**config.mk**
```make
export PLATFORM = ihp-sg13g2
export DESIGN_NAME = gng_mul_arbiter_flat
export DESIGN_NICKNAME = d
export VERILOG_FILES = /design/src/rtl/gng_mul_arbiter_pkg.sv /design/src/rtl/gng_mul_arbiter_if.sv /design/src/rtl/gng_mul_arbiter_rr_pick.sv /design/src/rtl/gng_smul_16_18.sv /design/src/rtl/gng_mul_arbiter.sv /design/src/flat_wrapper.sv
export SDC_FILE = /design/constraint.sdc
export NUM_CORES = 1
export LEC_CHECK = 0
export BUFFER_PORTS_ARGS = -buffer_cell sg13g2_buf_2
export CORE_MARGIN = 25
export CORE_UTILIZATION = 43
export CTS_CLUSTER_DIAMETER = 30
export DETAILED_ROUTE_END_ITERATION = 16
export PLACE_DENSITY = 0.69
export SLEW_MARGIN = 20
export SYNTH_ARGS = -nofsm -noshare
export SYNTH_HDL_FRONTEND = slang
export SYNTH_SLANG_ARGS = --single-unit
```
**constraint.sdc**
```tcl
create_clock -name clk -period 8.01 [get_ports clk]
set_clock_uncertainty 0.05 [all_clocks]
set_input_delay 1.2015 -clock clk [delete_from_list [all_inputs] [get_ports clk]]
set_output_delay 1.2015 -clock clk [all_outputs]
set_load 0.01 [all_outputs]
```
**src/rtl/gng_mul_arbiter_pkg.sv**
```systemverilog
// gng_mul_arb_defs: shared widths and latency for the multiplier arbiter.
package gng_mul_arb_defs;
    localparam int A_W     = 16;
    localparam int B_W     = 18;
    localparam int P_W     = 34;
    localparam int MUL_LAT = 2;
    localparam int STAT_W  = 16;
    typedef logic signed [A_W-1:0] a_t;
    typedef logic signed [B_W-1:0] b_t;
    typedef logic signed [P_W-1:0] p_t;
endpackage

```
**src/rtl/gng_mul_arbiter_if.sv**
```systemverilog
// gng_mul_arbiter_if: request and result bus shared by the arbiter and its requesters.
interface gng_mul_arbiter_if
    import gng_mul_arb_defs::*;
#(
    parameter int N_REQ = 4,
    parameter int ID_W  = 2
) ();
    logic                   hold;
    logic [N_REQ-1:0]       req_valid;
    logic [N_REQ-1:0]       req_ready;
    logic [N_REQ*A_W-1:0]   req_a;
    logic [N_REQ*B_W-1:0]   req_b;
    logic                   res_valid;
    logic [ID_W-1:0]        res_id;
    p_t                     res_p;
    modport master (output hold, req_valid, req_a, req_b, input req_ready, res_valid, res_id, res_p);
    modport slave  (input hold, req_valid, req_a, req_b, output req_ready, res_valid, res_id, res_p);
endinterface

```
**src/rtl/gng_mul_arbiter_rr_pick.sv**
```systemverilog
// gng_rr_pick: combinational round-robin pick starting one past ptr.
module gng_rr_pick #(
    parameter int N_REQ = 4,
    parameter int ID_W  = 2
) (
    input  logic [N_REQ-1:0] req,
    input  logic [ID_W-1:0]  ptr,
    input  logic             en,
    output logic [N_REQ-1:0] grant,
    output logic [ID_W-1:0]  grant_idx,
    output logic             grant_any
);
    logic [ID_W-1:0] j;
    // Walk from the farthest offset down so the nearest requester wins.
    always_comb begin
        grant_idx = '0;
        grant_any = 1'b0;
        j         = '0;
        for (int k = N_REQ; k >= 1; k--) begin
            j = ID_W'((int'(ptr) + k) % N_REQ);
            if (en && req[j]) begin
                grant_idx = j;
                grant_any = 1'b1;
            end
        end
    end
    assign grant = grant_any ? N_REQ'(1) << grant_idx : '0;
endmodule

```
**src/rtl/gng_smul_16_18.sv**
```systemverilog
// gng_smul_16_18: signed 16x18 multiplier with registered inputs and product.
module gng_smul_16_18
    import gng_mul_arb_defs::*;
(
    input  logic clk,
    input  a_t   a,
    input  b_t   b,
    output p_t   p
);
    a_t a_r;
    b_t b_r;
    always_ff @(posedge clk) begin
        a_r <= a;
        b_r <= b;
        p   <= P_W'(a_r) * P_W'(b_r);
    end
endmodule

```
**src/rtl/gng_mul_arbiter.sv**
```systemverilog
// gng_mul_arbiter: round-robin share of one 16x18 multiplier, tagged results at fixed latency.
// Optional per-requester grant counters with GNG_MUL_ARB_STATS_EN.
module gng_mul_arbiter
    import gng_mul_arb_defs::*;
#(
    parameter int N_REQ = 4,
    parameter int ID_W  = 2
) (
    input  logic                      clk,
    input  logic                      rstn,
`ifdef GNG_MUL_ARB_STATS_EN
    input  logic                      stat_clr,
    output logic [N_REQ*STAT_W-1:0]   stat_cnt,
`endif
    gng_mul_arbiter_if.slave          bus
);
    logic [ID_W-1:0]  rr_ptr;
    logic [ID_W-1:0]  grant_idx;
    logic [N_REQ-1:0] grant;
    logic             grant_any;
    a_t               a_sel;
    b_t               b_sel;
    logic [MUL_LAT-1:0] tag_v;
    logic [ID_W-1:0]    tag_id [MUL_LAT];

    gng_rr_pick #(.N_REQ(N_REQ), .ID_W(ID_W)) u_pick (
        .req       (bus.req_valid),
        .ptr       (rr_ptr),
        .en        (rstn & ~bus.hold),
        .grant     (grant),
        .grant_idx (grant_idx),
        .grant_any (grant_any)
    );
    assign bus.req_ready = grant;

    always_comb begin
        a_sel = '0;
        b_sel = '0;
        for (int i = 0; i < N_REQ; i++) begin
            if (grant[i]) begin
                a_sel = bus.req_a[i*A_W +: A_W];
                b_sel = bus.req_b[i*B_W +: B_W];
            end
        end
    end

    gng_smul_16_18 u_mul (
        .clk (clk),
        .a   (a_sel),
        .b   (b_sel),
        .p   (bus.res_p)
    );

    // Tags march alongside the multiplier's operand and product registers.
    always_ff @(posedge clk) begin
        if (!rstn) begin
            rr_ptr <= ID_W'(N_REQ - 1);
            tag_v  <= '0;
            for (int i = 0; i < MUL_LAT; i++) tag_id[i] <= '0;
        end else begin
            if (grant_any) rr_ptr <= grant_idx;
            tag_v     <= {tag_v[MUL_LAT-2:0], grant_any};
            tag_id[0] <= grant_idx;
            for (int i = 1; i < MUL_LAT; i++) tag_id[i] <= tag_id[i-1];
        end
    end
    // Masking with rstn keeps a result already in flight from leaking out during reset.
    assign bus.res_valid = tag_v[MUL_LAT-1] & rstn;
    assign bus.res_id    = tag_id[MUL_LAT-1];

`ifdef GNG_MUL_ARB_STATS_EN
    logic [STAT_W-1:0] cnt [N_REQ];
    always_ff @(posedge clk) begin
        if (!rstn || stat_clr) begin
            for (int i = 0; i < N_REQ; i++) cnt[i] <= '0;
        end else begin
            for (int i = 0; i < N_REQ; i++)
                if (grant[i] && cnt[i] != '1) cnt[i] <= cnt[i] + STAT_W'(1);
        end
    end
    for (genvar g = 0; g < N_REQ; g++) begin : g_stat
        assign stat_cnt[g*STAT_W +: STAT_W] = cnt[g];
    end
`endif
endmodule
```
**src/flat_wrapper.sv**
```systemverilog
// flat-port wrapper written by rule: the top's interface ports become plain ports
module gng_mul_arbiter_flat import gng_mul_arb_defs::*;
#(
    parameter int N_REQ = 4,
    parameter int ID_W  = 2
)
  (clk, rstn, bus_hold, bus_req_valid, bus_req_a, bus_req_b, bus_req_ready, bus_res_valid, bus_res_id, bus_res_p);
  gng_mul_arbiter_if #(.N_REQ(N_REQ), .ID_W(ID_W)) bus_i ();
  input  logic clk;
  input  logic rstn;
  input wire logic [$bits(bus_i.hold)-1:0] bus_hold;
  input wire logic [$bits(bus_i.req_valid)-1:0] bus_req_valid;
  input wire logic [$bits(bus_i.req_a)-1:0] bus_req_a;
  input wire logic [$bits(bus_i.req_b)-1:0] bus_req_b;
  output wire logic [$bits(bus_i.req_ready)-1:0] bus_req_ready;
  output wire logic [$bits(bus_i.res_valid)-1:0] bus_res_valid;
  output wire logic [$bits(bus_i.res_id)-1:0] bus_res_id;
  output wire logic [$bits(bus_i.res_p)-1:0] bus_res_p;
  assign bus_i.hold = bus_hold;
  assign bus_i.req_valid = bus_req_valid;
  assign bus_i.req_a = bus_req_a;
  assign bus_i.req_b = bus_req_b;
  assign bus_req_ready = bus_i.req_ready;
  assign bus_res_valid = bus_i.res_valid;
  assign bus_res_id = bus_i.res_id;
  assign bus_res_p = bus_i.res_p;
  gng_mul_arbiter #(.N_REQ(N_REQ), .ID_W(ID_W)) u_core (.clk(clk), .rstn(rstn), .bus(bus_i));
endmodule
```
==> results.yml, run 1 <==
outcome:
  status: "complete, but fails checks"
  violations: "fanout limit"
detailed_routing:
  wl_per_cell_microns: 22.51
  drc: 0
  vias_per_cell: 6.011
  via_count: 17870
  postRouteAntennaNets: 0
  first_pass_iters: 5
  drt_iter0_drc: 998
  finalWirelength_microns: 66930
placement:
  routabilityCongestion: 0.6145
  dpl_worst_slack_ns: 2.757
  placed_cell_area_sq_um: 32100
  dp_hpwl_microns: 57260
  io_buffers: 183
global_routing:
  use_metal2: 0.1859
  grt.busiest_layer: "Metal2"
  use_metal3: 0.1528
  grtUsagemetal4: 0.0004127
  grt_usage: 0.08413
  grt_pass1_wl_microns: 105700
  antenna_found_initial: 0
  grt_pass1_vias: 17300
  overflow: 0
  grt_max_degree: 17
worst_setup_path:
  critPathMaxStageDelay_ns: 0.44
  arrival_ns: 5.46
  crit_fanout: 8
  path_class: "register to register"
  slowest_stage: "a221oi_1"
  endpoint_kind: "register"
  r2r_start: "u_core.u_mul.a_r[1]"
  cpMostUsedCell: "xnor2_1"
  r2r_setup_slack_ns: 2.71
  crit_start: "u_core.u_mul.a_r[1]"
  startpoint_type: "register"
  rr_worst_depth: 29
  reg2reg_to: "u_core.u_mul.p[33]"
  crit_required_ns: 8.17
sta:
  rsz0062_at_grt: "false"
  drv_fanout: 1
  layout_min_cycle_time_ns: 5.297
  maxSlewViolCount: 0
  slew_headroom: 0.7888
  tightest_slew_ns: 0.5296
  fmax_ghz: 0.1888
  setup_slack_ns: 2.713
  setup_tns_ns: 0
  min_period_over_period: 0.6613
  setup_viol: 0
  hold_viol_final: 0
yosys:
  yosys_warnings: 1
  synth_common_cells: "nand2_1 (469), xnor2_1 (466), o21ai_1 (309)"
  syn_inst: 2770
  synth_comb_area_leader: "simple AND/OR/NAND/NOR gates"
  synthMuxAreaShare: 0.006329
  yosys.cell_types.count: 41
  yosysTopAreaCell: "xnor2_1"
  synth_most_common_cell: "nand2_1"
  synth_xor_area_frac: 0.2812
  ys_top_cells_by_area: "xnor2_1 (21%), dfrbpq_1 (12%), nand2_1 (11%), o21ai_1 (8.9%), xor2_1 (6.7%)"
  syn_avg_cell_area_sq_um: 11.39
  netlist_area_sq_um: 31540
  synthSimpleGateAreaFrac: 0.2878
  synth_flop_cell: "dfrbpq_1"
  synth_top_area_share: 0.2145
  synth_compound_area_frac: 0.2050
  yosysSeqAreaShare: 0.1181
  synth-seq-cells: 76
die:
  rows: 71
  io_pins: 184
  core_sq_um: 72530
  taps: 0
  die_width_microns: 320.8
  fp.dieH_microns: 320.8
  start_util: 0.4349
  die_area_sq_um: 102900
finish:
  fin_area_sq_um: 32870
  regArea_sq_um: 3723
  multiInputGateArea_sq_um: 24610
  area_growth_pct: 4.211
  diodes: 0
  drive_above_1_share: 0.08039
  fin_nets: 3114
  fillers: 4569
cts:
  ctsRootBufferMaster: "buf_8"
  clk_path_buf_depth: 2
  cts_tree: "done"
  clock_latency_ns: 0.33
  cts_made_buffers: 17
  postCtsSetupBuffers: 0
  post_cts_resized: 0
  ctsHoldBuffers: 0
  cts_max_level: 4
  clk_pin_slew_ns: 0.03
  cts.sinks: 76
run:
  drv_cap: 0
worst_hold_path:
  whs_endpoint: "u_core.tag_id[0][3]"
  hold_path_depth: 1
  worstHoldPathType: "register to register"
  min_from: "u_core.tag_id[0][1]"
power_and_ir_drop:
  p_per_area_nw_per_um2: 69.55
  vdd_ir_drop_max_mv: 2.642
  leakagePower_nw: 2617
-- critical path, delay by kind of cell (launching register included) --
family / cells / cell delay, ns
DFF: 1 / 0.23
xor gates and xnor gates: 12 / 2.03
and+or+nand+nor: 3 / 0.38
buffers and inverters: 4 / 0.74
AOI/OAI and AO/OA: 10 / 1.74
-- placed cells by master (no fill, tap or decap) --
cell type / n
nor2b_2: 2
inv_1: 70
nand4_1: 30
mux2_1: 11
and4_1: 5
or2_2: 1
buf_8: 1
a22oi_1: 80
nor3_2: 1
xnor2_1: 466
nor2b_1: 75
a21oi_1: 189
or4_1: 1
nand3b_1: 6
inv_2: 3
xor2_1: 145
nor3_1: 35
nor4_2: 1
buf_1: 161
buf_2: 183
nor2_2: 4
or3_1: 8
nor4_1: 3
buf_16: 16
a21o_2: 2
dfrbpq_1: 76
or2_1: 62
nor2_1: 203
a221oi_1: 22
and3_1: 12
nand2b_2: 1
a21o_1: 45
and2_1: 86
nand2b_1: 62
o21ai_1: 309
a21oi_2: 11
nand2_2: 13
nand2_1: 469
nand3_1: 27
tiehi: 76
-- through the flow --
stage	power [mW]	hold WS, ns	utilization	std cells
6_report	2.286	0.2120	0.4532	2973
2_1_floorplan	1.650	0.1990	-	2845
5_1_grt	2.464	0.2207	0.4532	2973
3_3_place_gp	1.811	0.2031	0.4425	2952
3_5_place_dp	1.852	0.2033	0.4425	2952
4_1_cts	2.307	0.2150	0.4532	2973
-- state kept, by name (all words and copies together) (netlist names) --
signal and flops:
u_core.tag_v 2, u_core.u_mul.a_r 16, u_core.tag_id 4, u_core.u_mul.p 34
u_core.rr_ptr 2, u_core.u_mul.b_r 18
-- power by group --
| group | internal, mW | switching, mW |
|---|---|---|
| registers | 0.637 | 0.0283 |
| clock network | 0.301 | 0.139 |
| logic | 0.495 | 0.683 |
| total | 1.43 | 0.851 |
-- layout make-up --
cell class | instances | area share
Inverter | 69 | 0.01159
Sequential cell | 76 | 0.1133
Clock inverter | 4 | 0.0006624
Timing Repair Buffer | 344 | 0.08606
Tie cell | 76 | 0.01678
Multi-Input combinational cell | 2387 | 0.7488
Clock buffer | 17 | 0.02280
-- metal layers --
layer / routed length (microns) / up-vias
Metal5: 178 / -
Metal3: 33380 / 549
Metal4: 2827 / 10
Metal1: - / 9412
Metal2: 30540 / 7899
-- worst max path at each step --
stage                     slack [ns]  depth (start not counted)                 end
after floorplan                 4.11                         32  u_core.u_mul.p[33]
after global placement          2.95                         30  u_core.u_mul.p[33]
after detailed placement        2.76                         30  u_core.u_mul.p[33]
after CTS                       2.76                         30  u_core.u_mul.p[33]
after global routing            2.19                         29  u_core.u_mul.p[33]
final                           2.71                         29  u_core.u_mul.p[33]
-- cell families after synthesis --
kind of cell / count (synthesis)
AO/OA/AOI/OAI: 658
XOR/XNOR: 611
buffers and inverters: 306
flip-flops: 76
multiplexers: 11
other: 1
AND/OR/NAND/NOR: 1107
Note: power is estimated with default switching activity, not from simulation.
==> inputs of run 2 (changes only) <==
Clock period 8.01 ns to 5.14 ns, I/O delays scaled along.
==> run 2 against run 1 <==
Effect of this change:
- the flow still finishes with violations (fanout limit)
- die area did not move
- cell area rose by 0.39%
- worst hold slack got worse by 0.010 ns
- via count fell by 0.27%
- critical path depth rose by 1
- non-clock buffer count rose by 15
- core utilization rose by 0.18 points
- first-iteration DRC count rose by 7.5%
- global-route usage fell by 0.15 points
- combinational power rose by 57%
- critical endpoint unchanged
- largest cell class unchanged
- highest routed layer unchanged
==> results.yml, run 2 (synthesis results as in run 1) <==
power_and_ir_drop:
  leakagePower_nw: 2600
  vdd_ir_drop_max_mv: 3.192
  p_clk_frac: 0.193
  p_switching_mw: 1.333
  p_total_mw: 3.579
  pwr-share-comb: 0.517
  p_int_mw: 2.243
  p_per_area_nw_per_um2: 108.5
  swShare: 0.3725
  seq_power_share: 0.290
cts:
  cts_tree: "done"
  cts.sinks: 76
  ctsRootBufferMaster: "buf_8"
  cts_made_buffers: 17
  clk_path_buf_depth: 2
  clk_pin_slew_ns: 0.03
  clock_latency_ns: 0.31
  cts_max_level: 4
worst_setup_path:
  crit_required_ns: 5.28
  critPathMaxStageDelay_ns: 0.25
  slowest_stage: "a221oi_1"
  startpoint_type: "register"
  arrival_ns: 4.93
  path_class: "register to register"
  cpMostUsedCell: "o21ai_1"
  crit_fanout: 8
  endpoint_kind: "register"
die:
  core_sq_um: 72530
  io_pins: 184
  taps: 0
  die_width_microns: 320.8
  start_util: 0.4349
  die_area_sq_um: 102900
  rows: 71
  fp.dieH_microns: 320.8
sta:
  hold_viol_final: 0
  setup_slack_ns: 0.3533
  hold-worst-slack_ns: 0.2017
  min_period_over_period: 0.9313
  slew_headroom: 0.7954
  fmax_ghz: 0.2089
  maxSlewViolCount: 0
  tightest_slew_ns: 0.5131
  drv_fanout: 1
  setup_viol: 0
  layout_min_cycle_time_ns: 4.787
finish:
  fin_nets: 3129
  diodes: 0
  mostFrequentLayoutCell: "nand2_1"
  regMostFlops: "u_core.u_mul.p"
  fin_util: 0.4550
  largest_register_ffs: 34
  reg_top3: "u_core.u_mul.p (34), u_core.u_mul.b_r (18), u_core.u_mul.a_r (16)"
  area_growth_pct: 4.620
  fin_cells: 2988
  layout_common_cells: "nand2_1 (469), xnor2_1 (466), o21ai_1 (309)"
  drive_above_1_share: 0.08367
detailed_routing:
  vias_per_cell: 5.965
  drt_iter0_drc: 1073
  first_pass_iters: 5
  drc: 0
  postRouteAntennaNets: 0
  wl_per_cell_microns: 22.32
  finalWirelength_microns: 66700
  via_count: 17820
outcome:
  violations: "fanout limit"
  status: "complete, but fails checks"
placement:
  dpl_worst_slack_ns: 0.4079
  io_buffers: 183
  dp.cells: 2956
  dp_hpwl_microns: 56880
  routabilityCongestion: 0.6129
global_routing:
  overflow: 0
  antenna_found_initial: 0
  grt_pass1_vias: 17250
  grt_usage: 0.08267
  grt_pass1_wl_microns: 104300
  grt_max_degree: 17
worst_hold_path:
  worstHoldPathType: "register to register"
run:
  drv_cap: 0
==> run 2: final cells by class <==
class / count / area [sq um]
tie: 76 / 551.6
clock buffer: 17 / 749.3
multi-input combinational: 2387 / 24610
fill: 4626 / 39530
timing repair buffer: 359 / 2957
sequential: 76 / 3723
clock inverter: 4 / 21.77
inverter: 69 / 381.0
==> run 2: repair_timing <==
item | 4_1_cts | 5_1_grt
setup buffers | 0 | 11
endpoints found under the setup margin | 0 | 3
hold buffers | 0 | 0
resized for setup | 0 | 1
==> run 2: routing by layer <==
metal | wire [microns] | part of all wire | vias to the layer above | GRT usage
Metal3 | 33300 | 0.50 | 497 | 0.1504
Metal5 | 14 | 0.00021 | - | 0
Metal1 | - | - | 9427 | -
Metal4 | 2964 | 0.044 | 6 | 0.002393
Metal2 | 30420 | 0.46 | 7892 | 0.1804
==> run 2: worst paths after layout <==
| kind | from | to | slack [ns] | cells past startpoint |
|---|---|---|---|---|
| setup / recovery | u_core.u_mul.b_r[4] | u_core.u_mul.p[33] | 0.35 | 30 |
| hold / removal | u_core.tag_id[0][0] | u_core.tag_id[0][2] | 0.20 | 1 |
| setup reg to reg | u_core.u_mul.b_r[4] | u_core.u_mul.p[33] | 0.35 | 30 |
| hold reg to reg | u_core.tag_id[0][0] | u_core.tag_id[0][2] | 0.20 | 1 |
==> run 2: critical path, delay by kind of cell, from the launching register on <==
kind                      cells  cell delay [ns]
AOI/OAI and AO/OA            14             1.95
and+or+nand+nor               7             0.92
xor gates and xnor gates      5             0.77
buffers and inverters         4             0.74
DFF                           1             0.23
==> run 2: power groups by stage <==
stage                     logic, mW  clock network [mW]  registers [mW]
after CTS                      1.84               0.712            1.04
after detailed placement       1.84                   0            1.05
after global placement         1.78                   0            1.05
after global routing           2.07               0.738            1.05
after floorplan                1.53                   0            1.04
final                          1.85               0.689            1.04
==> run 2: per-stage QoR <==
stage | setup TNS [ns] | area [sq um]
floorplan | 0 | 32080
global placement | 0 | 32140
detailed placement | 0 | 32140
CTS | 0 | 32910
global route | -0.03427 | 33000
finish | 0 | 33000
==> inputs of run 3 (changes only) <==
Settings changed: BUFFER_PORTS_ARGS -buffer_cell sg13g2_buf_2 to default, CTS_BUF_LIST from default to sg13g2_buf_8, DONT_BUFFER_PORTS from default to 1, PLACE_DENSITY 0.69 to 0.66.
Clock period 5.14 ns to 5.4 ns, I/O delays scaled along.
==> run 3 against run 2 <==
Effect of this change:
- the run still ends with fanout limit unresolved
- combinational power is 12% lower
- wire length is 3.0% lower
- via count is 3.9% lower
- global-route usage is 0.16 points lower
- sequential power hardly changed
- final cell count is 6.2% lower
- critical path type unchanged
- critical endpoint unchanged
==> results.yml, run 3 (synthesis results as in run 1) <==
worst_setup_path:
  crit_buf_inv: 3
  endpoint_kind: "register"
  cp_top_family: "compound AO/OA/AOI/OAI gates"
  startpoint_type: "register"
  arrival_ns: 5.01
  path_class: "register to register"
  cpMostUsedCell: "o21ai_1"
  crit_fanout: 8
  critPathMaxStageDelay_ns: 0.36
  crit_required_ns: 5.47
  slowest_stage: "a221oi_1"
die:
  taps: 0
  io_pins: 184
  rows: 71
  die_width_microns: 320.8
  core_sq_um: 72530
  die_area_sq_um: 102900
  fp.dieH_microns: 320.8
  start_util: 0.4349
worst_hold_path:
  worstHoldPathType: "register to register"
detailed_routing:
  postRouteAntennaNets: 0
  first_pass_iters: 5
  drt-metal2-wl_microns: 29900
  vias_per_cell: 6.107
  drc: 0
  drt_iter0_drc: 1013
  dr_wl_metal3_microns: 32470
  top_layer: "Metal5"
  via_count: 17120
  wl_per_cell_microns: 23.07
  finalWirelength_microns: 64680
  dr_wl_metal4_microns: 2295
sta:
  setup_slack_ns: 0.4577
  hold_viol_final: 0
  setup_viol: 0
  slew_headroom: 0.7704
  rsz0062_at_grt: "false"
  setup_tns_ns: 0
  layout_min_cycle_time_ns: 4.942
  maxSlewViolCount: 0
  fmax_ghz: 0.2023
  tightest_slew_ns: 0.5757
  drv_fanout: 1
  min_period_over_period: 0.9152
  hold-worst-slack_ns: 0.2006
finish:
  regMostFlops: "u_core.u_mul.p"
  reg_top3: "u_core.u_mul.p (34), u_core.u_mul.b_r (18), u_core.u_mul.a_r (16)"
  diodes: 0
  fin_nets: 2944
  mostFrequentLayoutCell: "nand2_1"
  drive_above_1_share: 0.02069
  area_growth_pct: -1.847
  layout_common_cells: "nand2_1 (469), xnor2_1 (466), o21ai_1 (309)"
  largest_register_ffs: 34
power_and_ir_drop:
  vdd_ir_drop_max_mv: 3.630
  p_per_area_nw_per_um2: 98.86
  leakagePower_nw: 2695
global_routing:
  grt_pass1_wl_microns: 101900
  antenna_found_initial: 0
  grt_max_degree: 17
  grt_usage: 0.08107
  grt_pass1_vias: 16640
  overflow: 0
outcome:
  violations: "fanout limit"
  status: "complete, but fails checks"
placement:
  dp_hpwl_microns: 55200
  dpl_worst_slack_ns: 0.4487
  io_buffers: 0
  routabilityCongestion: 0.6317
run:
  drv_cap: 0
cts:
  post_cts_resized: 0
  cts.sinks: 76
  ctsRootBufferMaster: "buf_8"
  clk_pin_slew_ns: 0.04
  cts_tree: "done"
  clk_path_buf_depth: 2
  cts_made_buffers: 17
  clock_latency_ns: 0.25
  cts_max_level: 4
-- run 3: changes by cell type in the layout (fill, tap and decap cells not counted), sizes merged --
cell / change
buf: -185
-- run 3: metrics by stage --
| step | cells | total power, mW | utilization | area (sq um) |
|---|---|---|---|---|
| after detailed placement | 2773 | 2.649 | 0.4201 | 30470 |
| after global placement | 2773 | 2.597 | 0.4201 | 30470 |
| final | 2803 | 3.060 | 0.4268 | 30960 |
| after global routing | 2803 | 3.313 | 0.4268 | 30960 |
| after CTS | 2794 | 3.077 | 0.4259 | 30890 |
| after floorplan | 2845 | 2.447 | - | 32080 |
-- run 3: layout make-up --
type | instances | area (sq um)
Tie cell | 76 | 551.6
Multi-Input combinational cell | 2387 | 24610
Fill cell | 4700 | 41570
Sequential cell | 76 | 3723
Timing Repair Buffer | 174 | 1266
Inverter | 69 | 381.0
Clock buffer | 17 | 401.0
Clock inverter | 4 | 21.77
-- run 3: timing repair --
action                     CTS  global route
setup buffers                0             9
setup endpoints to repair    0             3
hold buffers                 0             0
-- run 3: worst paths after layout --
kind,endpoint,startpoint,depth (start not counted),slack (ns)
max,u_core.u_mul.p[33],u_core.u_mul.a_r[2],29,0.46
min,u_core.tag_id[0][2],u_core.tag_id[0][0],1,0.20
max reg2reg,u_core.u_mul.p[33],u_core.u_mul.a_r[2],29,0.46
min reg2reg,u_core.tag_id[0][2],u_core.tag_id[0][0],1,0.20
-- run 3: report_power, final --
part	internal [mW]	switching (mW)	total (mW)
clock	0.232	0.180	0.414
combinational	0.666	0.952	1.62
sequential	0.945	0.0824	1.03
-- run 3: routing by layer --
layer   GRT usage  vias to the layer above
Metal5          0                        -
Metal4   0.001403                        4
Metal3     0.1468                      436
Metal2     0.1787                     7617
Metal1          -                     9062
